<file path="src/rtl/mips_pkg.sv">
// Shared types and constants for the iterative multiply/divide unit.
// Holds the op encoding, the controller state encoding and the fixed width and iteration count.
package mips_pkg;

    localparam int WIDTH = 32;
    localparam int ITER  = 32;

    typedef enum logic [1:0] {
        OP_MULT  = 2'b00,
        OP_MULTU = 2'b01,
        OP_DIV   = 2'b10,
        OP_DIVU  = 2'b11
    } op_e;

    typedef enum logic [1:0] {
        S_IDLE = 2'b00,
        S_RUN  = 2'b01,
        S_FIX  = 2'b10,
        S_DONE = 2'b11
    } state_e;

endpackage

</file>
<file path="src/rtl/mdu_sign_fix.sv">
// Conditional two's-complement negate. The unit uses it for operand magnitudes
// and for the sign correction of the product, quotient and remainder.
module mdu_sign_fix #(
    parameter int W = 32
) (
    input  logic         neg,
    input  logic [W-1:0] din,
    output logic [W-1:0] dout
);

    assign dout = neg ? (~din + {{(W-1){1'b0}}, 1'b1}) : din;

endmodule

</file>
<file path="src/rtl/mult_div_unit.sv">
// Iterative 32-bit multiply/divide unit: shift-add multiply and restoring divide over
// operand magnitudes, 32 iterations, then one sign-fix cycle before the result is presented.
module mult_div_unit #(
    parameter int WIDTH = mips_pkg::WIDTH
) (
    input  logic             Clk,
    input  logic             reset,
    input  logic             start,
    input  logic [1:0]       op,
    input  logic [WIDTH-1:0] oper_A,
    input  logic [WIDTH-1:0] oper_B,
    output logic [WIDTH-1:0] hi,
    output logic [WIDTH-1:0] lo,
    output logic             busy,
    output logic             done,
    output logic             div_zero
);
    import mips_pkg::*;

    localparam logic [4:0] CNT_LOAD = 5'(ITER - 1);

    state_e             state_r;
    logic [4:0]         cnt_r;
    logic [WIDTH-1:0]   acc_hi_r;
    logic [WIDTH-1:0]   acc_lo_r;
    logic [WIDTH-1:0]   divisor_r;
    logic               is_div_r;
    logic               sa_r;
    logic               sb_r;
    logic               dz_r;

    logic               signed_s;
    logic               div_s;
    logic               neg_a_s;
    logic               neg_b_s;
    logic               dz_start_s;
    logic [WIDTH-1:0]   mag_a_s;
    logic [WIDTH-1:0]   mag_b_s;
    logic [WIDTH:0]     add_s;
    logic [WIDTH:0]     shl_s;
    logic [WIDTH:0]     sub_s;
    logic [WIDTH-1:0]   nxt_hi_s;
    logic [WIDTH-1:0]   nxt_lo_s;
    logic [2*WIDTH-1:0] prod_fix_s;
    logic [WIDTH-1:0]   quo_fix_s;
    logic [WIDTH-1:0]   rem_fix_s;

    assign signed_s   = (op == OP_MULT) || (op == OP_DIV);
    assign div_s      = (op == OP_DIV)  || (op == OP_DIVU);
    assign neg_a_s    = signed_s & oper_A[WIDTH-1];
    assign neg_b_s    = signed_s & oper_B[WIDTH-1];
    assign dz_start_s = div_s & (oper_B == {WIDTH{1'b0}});

    mdu_sign_fix #(.W(WIDTH)) u_mag_a (.neg(neg_a_s), .din(oper_A), .dout(mag_a_s));
    mdu_sign_fix #(.W(WIDTH)) u_mag_b (.neg(neg_b_s), .din(oper_B), .dout(mag_b_s));

    // Remainder takes the dividend's sign so that division truncates toward zero.
    mdu_sign_fix #(.W(2*WIDTH)) u_fix_prod (.neg(sa_r ^ sb_r), .din({acc_hi_r, acc_lo_r}), .dout(prod_fix_s));
    mdu_sign_fix #(.W(WIDTH))   u_fix_quo  (.neg(sa_r ^ sb_r), .din(acc_lo_r), .dout(quo_fix_s));
    mdu_sign_fix #(.W(WIDTH))   u_fix_rem  (.neg(sa_r),        .din(acc_hi_r), .dout(rem_fix_s));

    // One iteration of the shared shift datapath (multiply: acc_lo holds multiplier; divide: quotient).
    always_comb begin
        add_s    = {1'b0, acc_hi_r} + {1'b0, divisor_r};
        shl_s    = {acc_hi_r, acc_lo_r[WIDTH-1]};
        sub_s    = shl_s - {1'b0, divisor_r};
        nxt_hi_s = acc_hi_r;
        nxt_lo_s = acc_lo_r;
        if (is_div_r) begin
            if (!sub_s[WIDTH]) begin
                nxt_hi_s = sub_s[WIDTH-1:0];
                nxt_lo_s = {acc_lo_r[WIDTH-2:0], 1'b1};
            end else begin
                nxt_hi_s = shl_s[WIDTH-1:0];
                nxt_lo_s = {acc_lo_r[WIDTH-2:0], 1'b0};
            end
        end else begin
            if (acc_lo_r[0]) begin
                {nxt_hi_s, nxt_lo_s} = {add_s, acc_lo_r[WIDTH-1:1]};
            end else begin
                {nxt_hi_s, nxt_lo_s} = {1'b0, acc_hi_r, acc_lo_r[WIDTH-1:1]};
            end
        end
    end

    // Controller, iteration counter, working registers and registered outputs.
    always_ff @(posedge Clk or posedge reset) begin
        if (reset) begin
            state_r   <= S_IDLE;
            cnt_r     <= 5'd0;
            acc_hi_r  <= {WIDTH{1'b0}};
            acc_lo_r  <= {WIDTH{1'b0}};
            divisor_r <= {WIDTH{1'b0}};
            is_div_r  <= 1'b0;
            sa_r      <= 1'b0;
            sb_r      <= 1'b0;
            dz_r      <= 1'b0;
            hi        <= {WIDTH{1'b0}};
            lo        <= {WIDTH{1'b0}};
            busy      <= 1'b0;
            done      <= 1'b0;
            div_zero  <= 1'b0;
        end else begin
            case (state_r)
                S_IDLE: begin
                    done <= 1'b0;
                    if (start) begin
                        is_div_r  <= div_s;
                        sa_r      <= neg_a_s;
                        sb_r      <= neg_b_s;
                        dz_r      <= dz_start_s;
                        divisor_r <= mag_b_s;
                        acc_hi_r  <= {WIDTH{1'b0}};
                        // A zero divisor bypasses the iterations; keep the raw dividend for hi.
                        acc_lo_r  <= dz_start_s ? oper_A : mag_a_s;
                        cnt_r     <= CNT_LOAD;
                        div_zero  <= 1'b0;
                        busy      <= 1'b1;
                        state_r   <= dz_start_s ? S_FIX : S_RUN;
                    end else begin
                        state_r <= S_IDLE;
                    end
                end
                S_RUN: begin
                    acc_hi_r <= nxt_hi_s;
                    acc_lo_r <= nxt_lo_s;
                    if (cnt_r == 5'd0) begin
                        state_r <= S_FIX;
                    end else begin
                        cnt_r <= cnt_r - 5'd1;
                    end
                end
                S_FIX: begin
                    if (dz_r) begin
                        hi       <= acc_lo_r;
                        lo       <= {WIDTH{1'b1}};
                        div_zero <= 1'b1;
                    end else if (is_div_r) begin
                        hi <= rem_fix_s;
                        lo <= quo_fix_s;
                    end else begin
                        {hi, lo} <= prod_fix_s;
                    end
                    busy    <= 1'b0;
                    done    <= 1'b1;
                    state_r <= S_DONE;
                end
                S_DONE: begin
                    done    <= 1'b0;
                    state_r <= S_IDLE;
                end
                default: begin
                    busy    <= 1'b0;
                    done    <= 1'b0;
                    state_r <= S_IDLE;
                end
            endcase
        end
    end

endmodule
</file>
<file path="config.mk">
export PLATFORM = ihp-sg13g2
export DESIGN_NAME = mult_div_unit
export DESIGN_NICKNAME = d
export VERILOG_FILES = /design/src/rtl/mips_pkg.sv /design/src/rtl/mdu_sign_fix.sv /design/src/rtl/mult_div_unit.sv
export SDC_FILE = /design/constraint.sdc
export NUM_CORES = 1
export LEC_CHECK = 0
export ABC_AREA = 1
export BUFFER_PORTS_ARGS = -buffer_cell sg13g2_buf_2
export CAP_MARGIN = 5
export CORE_MARGIN = 20
export CORE_UTILIZATION = 45
export CTS_BUF_LIST = sg13g2_buf_4
export DETAILED_ROUTE_END_ITERATION = 8
export GPL_TIMING_DRIVEN = 0
export PLACE_DENSITY_LB_ADDON = 0.15
export SKIP_CTS_REPAIR_TIMING = 1
export SYNTH_ARGS = -nofsm -noshare
export SYNTH_HDL_FRONTEND = slang
export SYNTH_SLANG_ARGS = --single-unit
</file>
<file path="constraint.sdc">
create_clock -name Clk -period 6.75 [get_ports Clk]
set_clock_uncertainty 0.05 [all_clocks]
set_input_delay 1.6875 -clock Clk [delete_from_list [all_inputs] [get_ports Clk]]
set_output_delay 1.6875 -clock Clk [all_outputs]
set_load 0.03 [all_outputs]
</file>
==> results.sh, run 1 <==
export IMPL_num_vias=14400
export IMPL_die_area_um2=78400
export IMPL_io_pins=136
export IMPL_drv_slew=0
export IMPL_power_density_nw_per_um2=239
export IMPL_cp_endpoint="acc_lo_r[2]"
export IMPL_violations="max-fanout violations"
export IMPL_cts_buffers=49
export IMPL_dp_slack_ps=952
export IMPL_syn_area_um2=25900
export IMPL_post_route_drc_count=0
export IMPL_crit_required_ps=6970
export IMPL_postSynthCellCount=2075
export IMPL_rows=62
export IMPL_overflow=0
export IMPL_synth_top_area_cell="dfrbpq_1"
export IMPL_grt_max_degree=17
export IMPL_syn_num_nets=2144
export IMPL_drt_wirelength_per_cell_um=27.6
export IMPL_portBuffers=135
export IMPL_dp_hpwl_um=54400
export IMPL_holdWs_ps=249
export IMPL_period_share=0.792
export IMPL_start_util=0.462
export IMPL_first_iter_violations=842
export IMPL_worst_setup_path_startpoint="oper_B[1]"
export IMPL_finalNetCount=2446
export IMPL_cp_arrival_ps=5570
export IMPL_clock_path_buffers=3
export IMPL_die_width_um=280
export IMPL_place_congestion=0.478
export IMPL_drive_gt1_frac=0.158
export IMPL_dr_pass1_iters=5
export IMPL_viasPerCell=6.01
export IMPL_setup_slack_ps=1410
export IMPL_fin_tns_setup_ps=0
export IMPL_track_usage=0.109
export IMPL_diodes=0
export IMPL_power_leakage_nw=1830
export IMPL_clock_latency_ps=410
export IMPL_max_freq_mhz=187
export IMPL_reg2reg_slack_ps=2320
export IMPL_root_buffer="buf_4"
export IMPL_setup_viol_count_final=0
export IMPL_synth_top_cell_area_share=0.329
export IMPL_path_class="input pin to flop"
export IMPL_synth_area_leaders="dfrbpq_1 (33%), nand2_1 (13%), a21oi_1 (6.4%)"
export IMPL_slew_headroom=0.836
export IMPL_placed_cells=2325
export IMPL_yosysWarnings=1
export IMPL_grt_pass1_wl_um=97900
export IMPL_start_kind="input pin"
export IMPL_antenna_left=0
export IMPL_finalHoldViolCount=0
export IMPL_ys_flop_type="dfrbpq_1"
export IMPL_hp_class="flop to flop"
export IMPL_antenna_found_initial=0
export IMPL_timing_critical_path_mode_cell="nor2b_1"
export IMPL_clock_sinks=174
export IMPL_first_global_vias=14100
export IMPL_final_core_util=0.513
export IMPL_cts_tree="built"
export IMPL_wl_um=65900
export IMPL_core_area_um2=56100
export IMPL_tapCellCount=0
export IMPL_critPathMaxStageDelay_ps=190
export IMPL_ir_drop_v=0.0171
export IMPL_cts_htree_levels=5
export IMPL_rsz0062_at_grt="no"
export IMPL_status="finished, violations left"
export IMPL_seq_area_frac_synth=0.329
export IMPL_syn_avg_cell_area_um2=12.5
export IMPL_critPathMaxFanout=8
export IMPL_clk_pin_slew_ps=50
export IMPL_crit_slowest_cell="nor2b_1"
export IMPL_finalCriticalPeriod_ps=5340
export IMPL_dieHeight_um=280
export IMPL_worst_pin_slew_ps=410
export IMPL_r2r_start="acc_lo_r[0]"
export IMPL_drv_fanout=1
export IMPL_ys_seq_elements=174
export IMPL_area_growth_pct=11.0
export IMPL_rr_worst_depth=51
export IMPL_yosys_top_cells_count="nand2_1 (447), inv_1 (192), a21oi_1 (182), nor2_1 (182), dfrbpq_1 (174)"
export IMPL_cp_end_kind="flop"
export IMPL_post_synth_top_count_cell="nand2_1"
export IMPL_instances_no_fill=2389
export IMPL_ys_types=35
export IMPL_r2r_end="hi[29]"
export IMPL_cap_violations=0
stage by stage:
stage | power (W) | area, um2
2_1_floorplan | 0.00524 | 25900
6_report | 0.00689 | 28800
3_5_place_dp | 0.00630 | 28000
3_3_place_gp | 0.00615 | 27200
5_1_grt | 0.00738 | 28800
4_1_cts | 0.00686 | 28800
logic make-up (layout without fill, tap and decap cells):
family	after synthesis	in the layout	synth area share
xor+xnor	128	128	0.0717
flops	174	174	0.329
buf+inv	403	717	0.145
mux	1	1	0.000700
simple gates	902	902	0.280
compound gates	467	467	0.174
cell type report:
type	instances	area, um2
Buffer	173	2420
Fill cell	3504	27400
Clock inverter	14	76.2
Sequential cell	174	8520
Inverter	230	1350
Multi-Input combinational cell	1498	13600
Timing Repair Buffer	251	2070
Clock buffer	49	711
where the power goes:
part	switching (W)	internal [W]
Clock	0.000283	0.000272
Sequential	0.000152	0.00205
Combinational	0.00249	0.00164
Total	0.00292	0.00396
critical path, delay by kind of cell:
kind | cells | cell delay [ps]
simple gates | 25 | 3060
buf+inv | 5 | 560
compound gates | 3 | 270
cells in the final DEF (no fill, tap or decap), drive strengths merged:
cell type,synthesis,final
a221oi,1,1
a21oi,189,189
nor4,8,8
dlygate4sd2,1,1
nor2b,52,52
nand4,4,4
mux2,1,1
nand3b,8,8
nor3,18,18
a21o,10,10
nand3,98,98
xor2,40,40
nand2b,41,41
buf,172,472
nand2,460,460
inv,230,244
a22oi,103,103
and2,5,5
o21ai,164,164
dfrbpq,174,174
nor2,208,208
xnor2,88,88
routing by layer:
layer | GRT usage | wire length (um)
Metal5 | 0 | 4
Metal3 | 0.179 | 29700
Metal4 | 0.00450 | 3550
Metal2 | 0.260 | 32600
registers in the layout, indices dropped and copies added (netlist names):
name / flops
sb_r: 1
busy: 1
div_zero: 1
cnt_r: 5
acc_hi_r: 32
dz_r: 1
divisor_r: 32
is_div_r: 1
acc_lo_r: 32
done: 1
lo: 32
sa_r: 1
hi: 32
state_r: 2
worst min-delay path by stage:
stage	depth (start not counted)	start	slack, ps	to
after floorplan	2	cnt_r[3]	220	cnt_r[3]
after global placement	2	done	230	done
after detailed placement	2	done	230	done
after CTS	2	done	250	done
after global routing	2	done	270	done
final	2	done	250	done
Note: power is estimated with default switching activity, not from simulation.
==> run 2, diff against run 1 <==
- ABC_AREA: 1 -> 0
- clock period: 6.75 -> 4.5 ns (I/O delays scaled with it)
==> run 2 against run 1 <==
Against the previous run:
- the flow still finishes with violations (max-fanout violations)
- sequential share of layout area shrank 0.20 points
- register-to-register slack lost 1600 ps
- power grew 56%
- non-clock buffer count grew 92
- final area grew 0.69%
- setup slack lost 820 ps
- clock-buffer cell count is the same
- synthesized area grew 0.14%
==> results.sh, run 2 <==
export IMPL_num_vias=15200
export IMPL_synth_comb_area_leader="simple AND/OR/NAND/NOR gates"
export IMPL_wl_metal2_um=34500
export IMPL_layout_common_cells="buf_1 (336), o21ai_1 (256), nand2_1 (203)"
export IMPL_setup_viol_count_final=0
export IMPL_dp_hpwl_um=60200
export IMPL_power_density_nw_per_um2=371
export IMPL_period_share=0.869
export IMPL_seq_area_frac_synth=0.328
export IMPL_clock_latency_ps=420
export IMPL_highest_layer="Metal5"
export IMPL_clock_sinks=174
export IMPL_start_util=0.462
export IMPL_ys_seq_elements=174
export IMPL_cap_violations=0
export IMPL_fin_tns_setup_ps=0
export IMPL_finalNetCount=2357
export IMPL_clock_path_buffers=3
export IMPL_syn_num_nets=2031
export IMPL_cts_tree="built"
export IMPL_layout_cell_area_non_filler_um2=29000
export IMPL_post_route_drc_count=0
export IMPL_ys_types=32
export IMPL_core_area_um2=56200
export IMPL_drt_wirelength_per_cell_um=32.2
export IMPL_antenna_found_initial=0
export IMPL_crit_required_ps=4750
export IMPL_ir_drop_v=0.0135
export IMPL_slew_headroom=0.837
export IMPL_path_class="input pin to flop"
export IMPL_clk_pin_slew_ps=50
export IMPL_holdWs_ps=233
export IMPL_multi_input_area_um2=14800
export IMPL_cts_buffers=49
export IMPL_overflow=0
export IMPL_first_iter_violations=999
export IMPL_post_synth_top_count_cell="o21ai_1"
export IMPL_instances_no_fill=2300
export IMPL_grt_pass1_wl_um=110000
export IMPL_io_pins=136
export IMPL_yosys_top_cells_count="o21ai_1 (256), nand2_1 (203), buf_1 (189)"
export IMPL_cp_arrival_ps=4160
export IMPL_synth_xor_area_share=0.133
export IMPL_dr_pass1_iters=7
export IMPL_finalHoldViolCount=0
export IMPL_status="finished, violations left"
export IMPL_power_leakage_nw=1810
export IMPL_rows=62
export IMPL_syn_avg_cell_area_um2=13.2
export IMPL_synth_top_area_cell="dfrbpq_1"
export IMPL_hp_class="flop to flop"
export IMPL_drv_fanout=1
export IMPL_wl_metal3_um=34200
export IMPL_layout_commonest_cell="buf_1"
export IMPL_postSynthCellCount=1962
export IMPL_synth_area_leaders="dfrbpq_1 (33%), xnor2_1 (9.5%), o21ai_1 (8.9%)"
export IMPL_track_usage=0.123
export IMPL_tapCellCount=0
export IMPL_first_global_vias=14800
export IMPL_placed_cells=2237
export IMPL_synth_mux_area_frac=0.0189
export IMPL_viasPerCell=6.63
export IMPL_rsz0062_at_grt="no"
export IMPL_drv_slew=0
export IMPL_wl_um=74000
export IMPL_area_growth_pct=11.6
export IMPL_start_kind="input pin"
export IMPL_dieHeight_um=280
export IMPL_diodes=0
export IMPL_root_buffer="buf_4"
export IMPL_seq_area_um2=8520
export IMPL_antenna_left=0
export IMPL_yosysWarnings=1
export IMPL_synth_top_cell_area_share=0.328
export IMPL_portBuffers=128
export IMPL_cts_htree_levels=5
export IMPL_finalCriticalPeriod_ps=3910
export IMPL_worst_pin_slew_ps=408
export IMPL_ys_flop_type="dfrbpq_1"
export IMPL_die_area_um2=78500
export IMPL_critPathMaxFanout=8
export IMPL_synth_compound_area_frac=0.197
export IMPL_drive_gt1_frac=0.104
export IMPL_syn_area_um2=26000
export IMPL_max_freq_mhz=256
export IMPL_violations="max-fanout violations"
export IMPL_metal4WireLength_um=5160
export IMPL_die_width_um=280
export IMPL_place_area_um2=28200
export IMPL_grt_max_degree=17
export IMPL_place_congestion=0.493
export IMPL_cp_end_kind="flop"
export IMPL_synthSimpleGateAreaFrac=0.221
export IMPL_num_fill_cells=3436
-- run 2: final timing paths --
kind                        startpoint      endpoint  slack, ps  cells past startpoint
max in group asynchronous        reset        lo[15]       2320                      6
min in group asynchronous        reset  divisor_r[0]       1320                      4
hold reg to reg                  hi[1]         hi[1]        230                      2
setup / recovery             oper_B[0]  acc_lo_r[19]        590                     20
setup reg to reg           acc_hi_r[0]   acc_hi_r[2]        740                     23
hold / removal                   hi[1]         hi[1]        230                      2
-- run 2: power by group --
group / switching [W] / internal, W / total, W
Clock: 0.000442 / 0.000409 / 0.000853
Combinational: 0.00418 / 0.00248 / 0.00665
Sequential: 0.000165 / 0.00309 / 0.00326
Total: 0.00478 / 0.00598 / 0.0108
-- run 2: cell type report --
| cell class | instances | area share |
|---|---|---|
| buffer | 241 | 0.0695 |
| clock buffer | 49 | 0.0245 |
| clock inverter | 14 | 0.00263 |
| inverter | 113 | 0.0213 |
| multi-input combinational | 1434 | 0.511 |
| sequential | 174 | 0.294 |
| timing repair buffer | 275 | 0.0769 |
-- run 2: cell families (layout without fill, tap and decap cells) --
family | Yosys count | count (layout)
muxes | 27 | 27
AOI/OAI and AO/OA | 513 | 513
buffers and inverters | 354 | 692
DFF | 174 | 174
and+or+nand+nor | 656 | 656
xor gates and xnor gates | 238 | 238
-- run 2: stage by stage --
| step | util | power (W) | setup WS [ps] |
|---|---|---|---|
| floorplan | - | 0.00780 | 160 |
| detailed placement | 0.501 | 0.00981 | 131 |
| CTS | 0.515 | 0.0107 | 578 |
| global route | 0.515 | 0.0115 | 286 |
| global placement | 0.482 | 0.00946 | -1330 |
| finish | 0.515 | 0.0108 | 588 |
-- run 2: routing by layer --
metal | global-route usage | vias to the layer above
Metal5 | 0 | -
Metal4 | 0.00921 | 30
Metal3 | 0.203 | 644
Metal2 | 0.287 | 7172
Metal1 | - | 7397
-- run 2: worst max-delay path, cell delays in order --
cell      delay, ps
buf_2            80
or3_1           150
buf_4            90
or4_1           190
nor4_2          190
nand4_1         260
nor4_2          250
nand3b_1        260
nor3_2          150
nand3b_1        180
nor4_2          220
nand3b_1        130
buf_4           120
and2_1           90
buf_4           100
buf_8            90
buf_1           160
o21ai_1          80
xor2_1          150
o21ai_1          70
==> run 3, diff against run 2 <==
- CTS_BUF_LIST: sg13g2_buf_4 -> sg13g2_buf_16
==> run 3 against run 2 <==
Against the previous run:
- the flow still finishes with violations (max-fanout violations)
- largest cell class unchanged
- routed wire length rose by 0.42%
- die area did not move
- first-iteration DRC count rose by 0.20%
- maximum frequency fell by 4.0%
- critical endpoint unchanged
- sequential power barely moved
- via count fell by 0.46%
- clock-buffer cell count did not move
- register-to-register slack barely moved
==> results.sh, run 3 (synthesized netlist as in run 2, its figures left out) <==
export IMPL_status="finished, violations left"
export IMPL_violations="max-fanout violations"
export IMPL_portBuffers=128
export IMPL_antenna_found_initial=0
export IMPL_clock_latency_ps=300
export IMPL_ir_drop_v=0.0196
export IMPL_setup_viol_count_final=0
export IMPL_reg2reg_slack_ps=740
export IMPL_highest_layer="Metal5"
export IMPL_period_share=0.906
export IMPL_worst_pin_slew_ps=405
export IMPL_path_class="input pin to flop"
export IMPL_diodes=0
export IMPL_dr_pass1_iters=5
export IMPL_finalNetCount=2357
export IMPL_drive_gt1_frac=0.104
export IMPL_track_usage=0.124
export IMPL_layout_commonest_cell="buf_1"
export IMPL_io_pins=136
export IMPL_metal4WireLength_um=4910
export IMPL_grt_max_degree=17
export IMPL_start_kind="input pin"
export IMPL_power_density_nw_per_um2=399
export IMPL_finalHoldViolCount=0
export IMPL_wl_um=74400
export IMPL_grt_pass1_wl_um=110000
export IMPL_cp_cell_sequence="buf_2 -> or3_1 -> buf_4 -> or4_1 -> nor4_2 -> nand4_1 -> nor4_2 -> nand3b_1 -> nor3_2 -> nand3b_1 -> nor4_2 -> nand3b_1 -> buf_4 -> and2_1 -> buf_4 -> buf_8 -> buf_1 -> o21ai_1 -> xor2_1 -> o21ai_1"
export IMPL_start_util=0.462
export IMPL_critPathMaxStageDelay_ps=270
export IMPL_clock_path_buffers=3
export IMPL_drt_wirelength_per_cell_um=32.3
export IMPL_viasPerCell=6.60
export IMPL_rsz0062_at_grt="no"
export IMPL_max_freq_mhz=245
export IMPL_area_growth_pct=17.4
export IMPL_antenna_left=0
export IMPL_dieHeight_um=280
export IMPL_core_area_um2=56200
export IMPL_clock_sinks=174
export IMPL_root_buffer="buf_16"
export IMPL_critPathMaxFanout=8
export IMPL_overflow=0
export IMPL_cts_buffers=49
export IMPL_first_iter_violations=1001
export IMPL_holdWs_ps=225
export IMPL_post_route_drc_count=0
export IMPL_wl_metal3_um=34200
export IMPL_hp_class="flop to flop"
export IMPL_clk_pin_slew_ps=20
export IMPL_crit_required_ps=4620
export IMPL_power_leakage_nw=1770
export IMPL_fin_total_pwr_w=0.0122
export IMPL_cap_violations=0
export IMPL_drv_fanout=1
export IMPL_die_area_um2=78500
export IMPL_slew_headroom=0.838
export IMPL_place_congestion=0.493
export IMPL_die_width_um=280
export IMPL_layout_common_cells="buf_1 (336), o21ai_1 (256), nand2_1 (203)"
export IMPL_first_global_vias=14900
export IMPL_cp_end_kind="flop"
export IMPL_dp_hpwl_um=60200
export IMPL_drv_slew=0
export IMPL_tapCellCount=0
export IMPL_wl_metal2_um=35100
export IMPL_cts_tree="built"
export IMPL_rows=62
export IMPL_finalCriticalPeriod_ps=4080
export IMPL_crit_slowest_cell="nand3b_1"
export IMPL_cts_htree_levels=5
export IMPL_num_vias=15200
export IMPL_cp_arrival_ps=4200
==> run 3: power breakdown <==
part / switching (W) / internal [W]
clock: 0.000654 / 0.00159
sequential: 0.000168 / 0.00311
combinational: 0.00419 / 0.00248
total: 0.00501 / 0.00717
==> run 3: final timing paths <==
check                                to  cells after the start   startpoint
min in group asynchronous  divisor_r[0]                      4        reset
setup reg to reg            acc_hi_r[2]                     22  acc_hi_r[8]
setup / recovery           acc_lo_r[19]                     20    oper_B[0]
hold reg to reg                   hi[1]                      2        hi[1]
max in group asynchronous  acc_lo_r[23]                      6        reset
hold / removal                    hi[1]                      2        hi[1]
==> run 3: metrics by stage <==
step / setup TNS [ps] / area [um2] / std cells / utilization / worst slack [ps]
after CTS: 0 / 30500 / 2300 / 0.542 / 472
after global routing: 0 / 30500 / 2300 / 0.542 / 146
final: 0 / 30500 / 2300 / 0.542 / 423
after floorplan: 0 / 26000 / 1962 / - / 160
after detailed placement: 0 / 28200 / 2237 / 0.501 / 131
after global placement: -213720 / 27100 / 2090 / 0.482 / -1330
==> run 3: metal layers <==
metal / vias to the layer above / global-route usage
Metal1: 7402 / -
Metal2: 7118 / 0.287
Metal3: 637 / 0.205
Metal4: 16 / 0.0115
Metal5: - / 0
==> run 3: cell type report <==
| class | count | area, um2 |
|---|---|---|
| Fill cell | 3302 | 25800 |
| Buffer | 241 | 2010 |
| Timing Repair Buffer | 275 | 2230 |
| Clock inverter | 14 | 76.2 |
| Inverter | 113 | 617 |
| Clock buffer | 49 | 2220 |
| Sequential cell | 174 | 8520 |
| Multi-Input combinational cell | 1434 | 14800 |
==> run 3: worst max-delay path, delay by kind of cell <==
family / cells / cell delay, ps
XOR/XNOR: 1 / 150
AND/OR/NAND/NOR: 11 / 2090
buffers and inverters: 6 / 660
AO/OA/AOI/OAI: 2 / 160
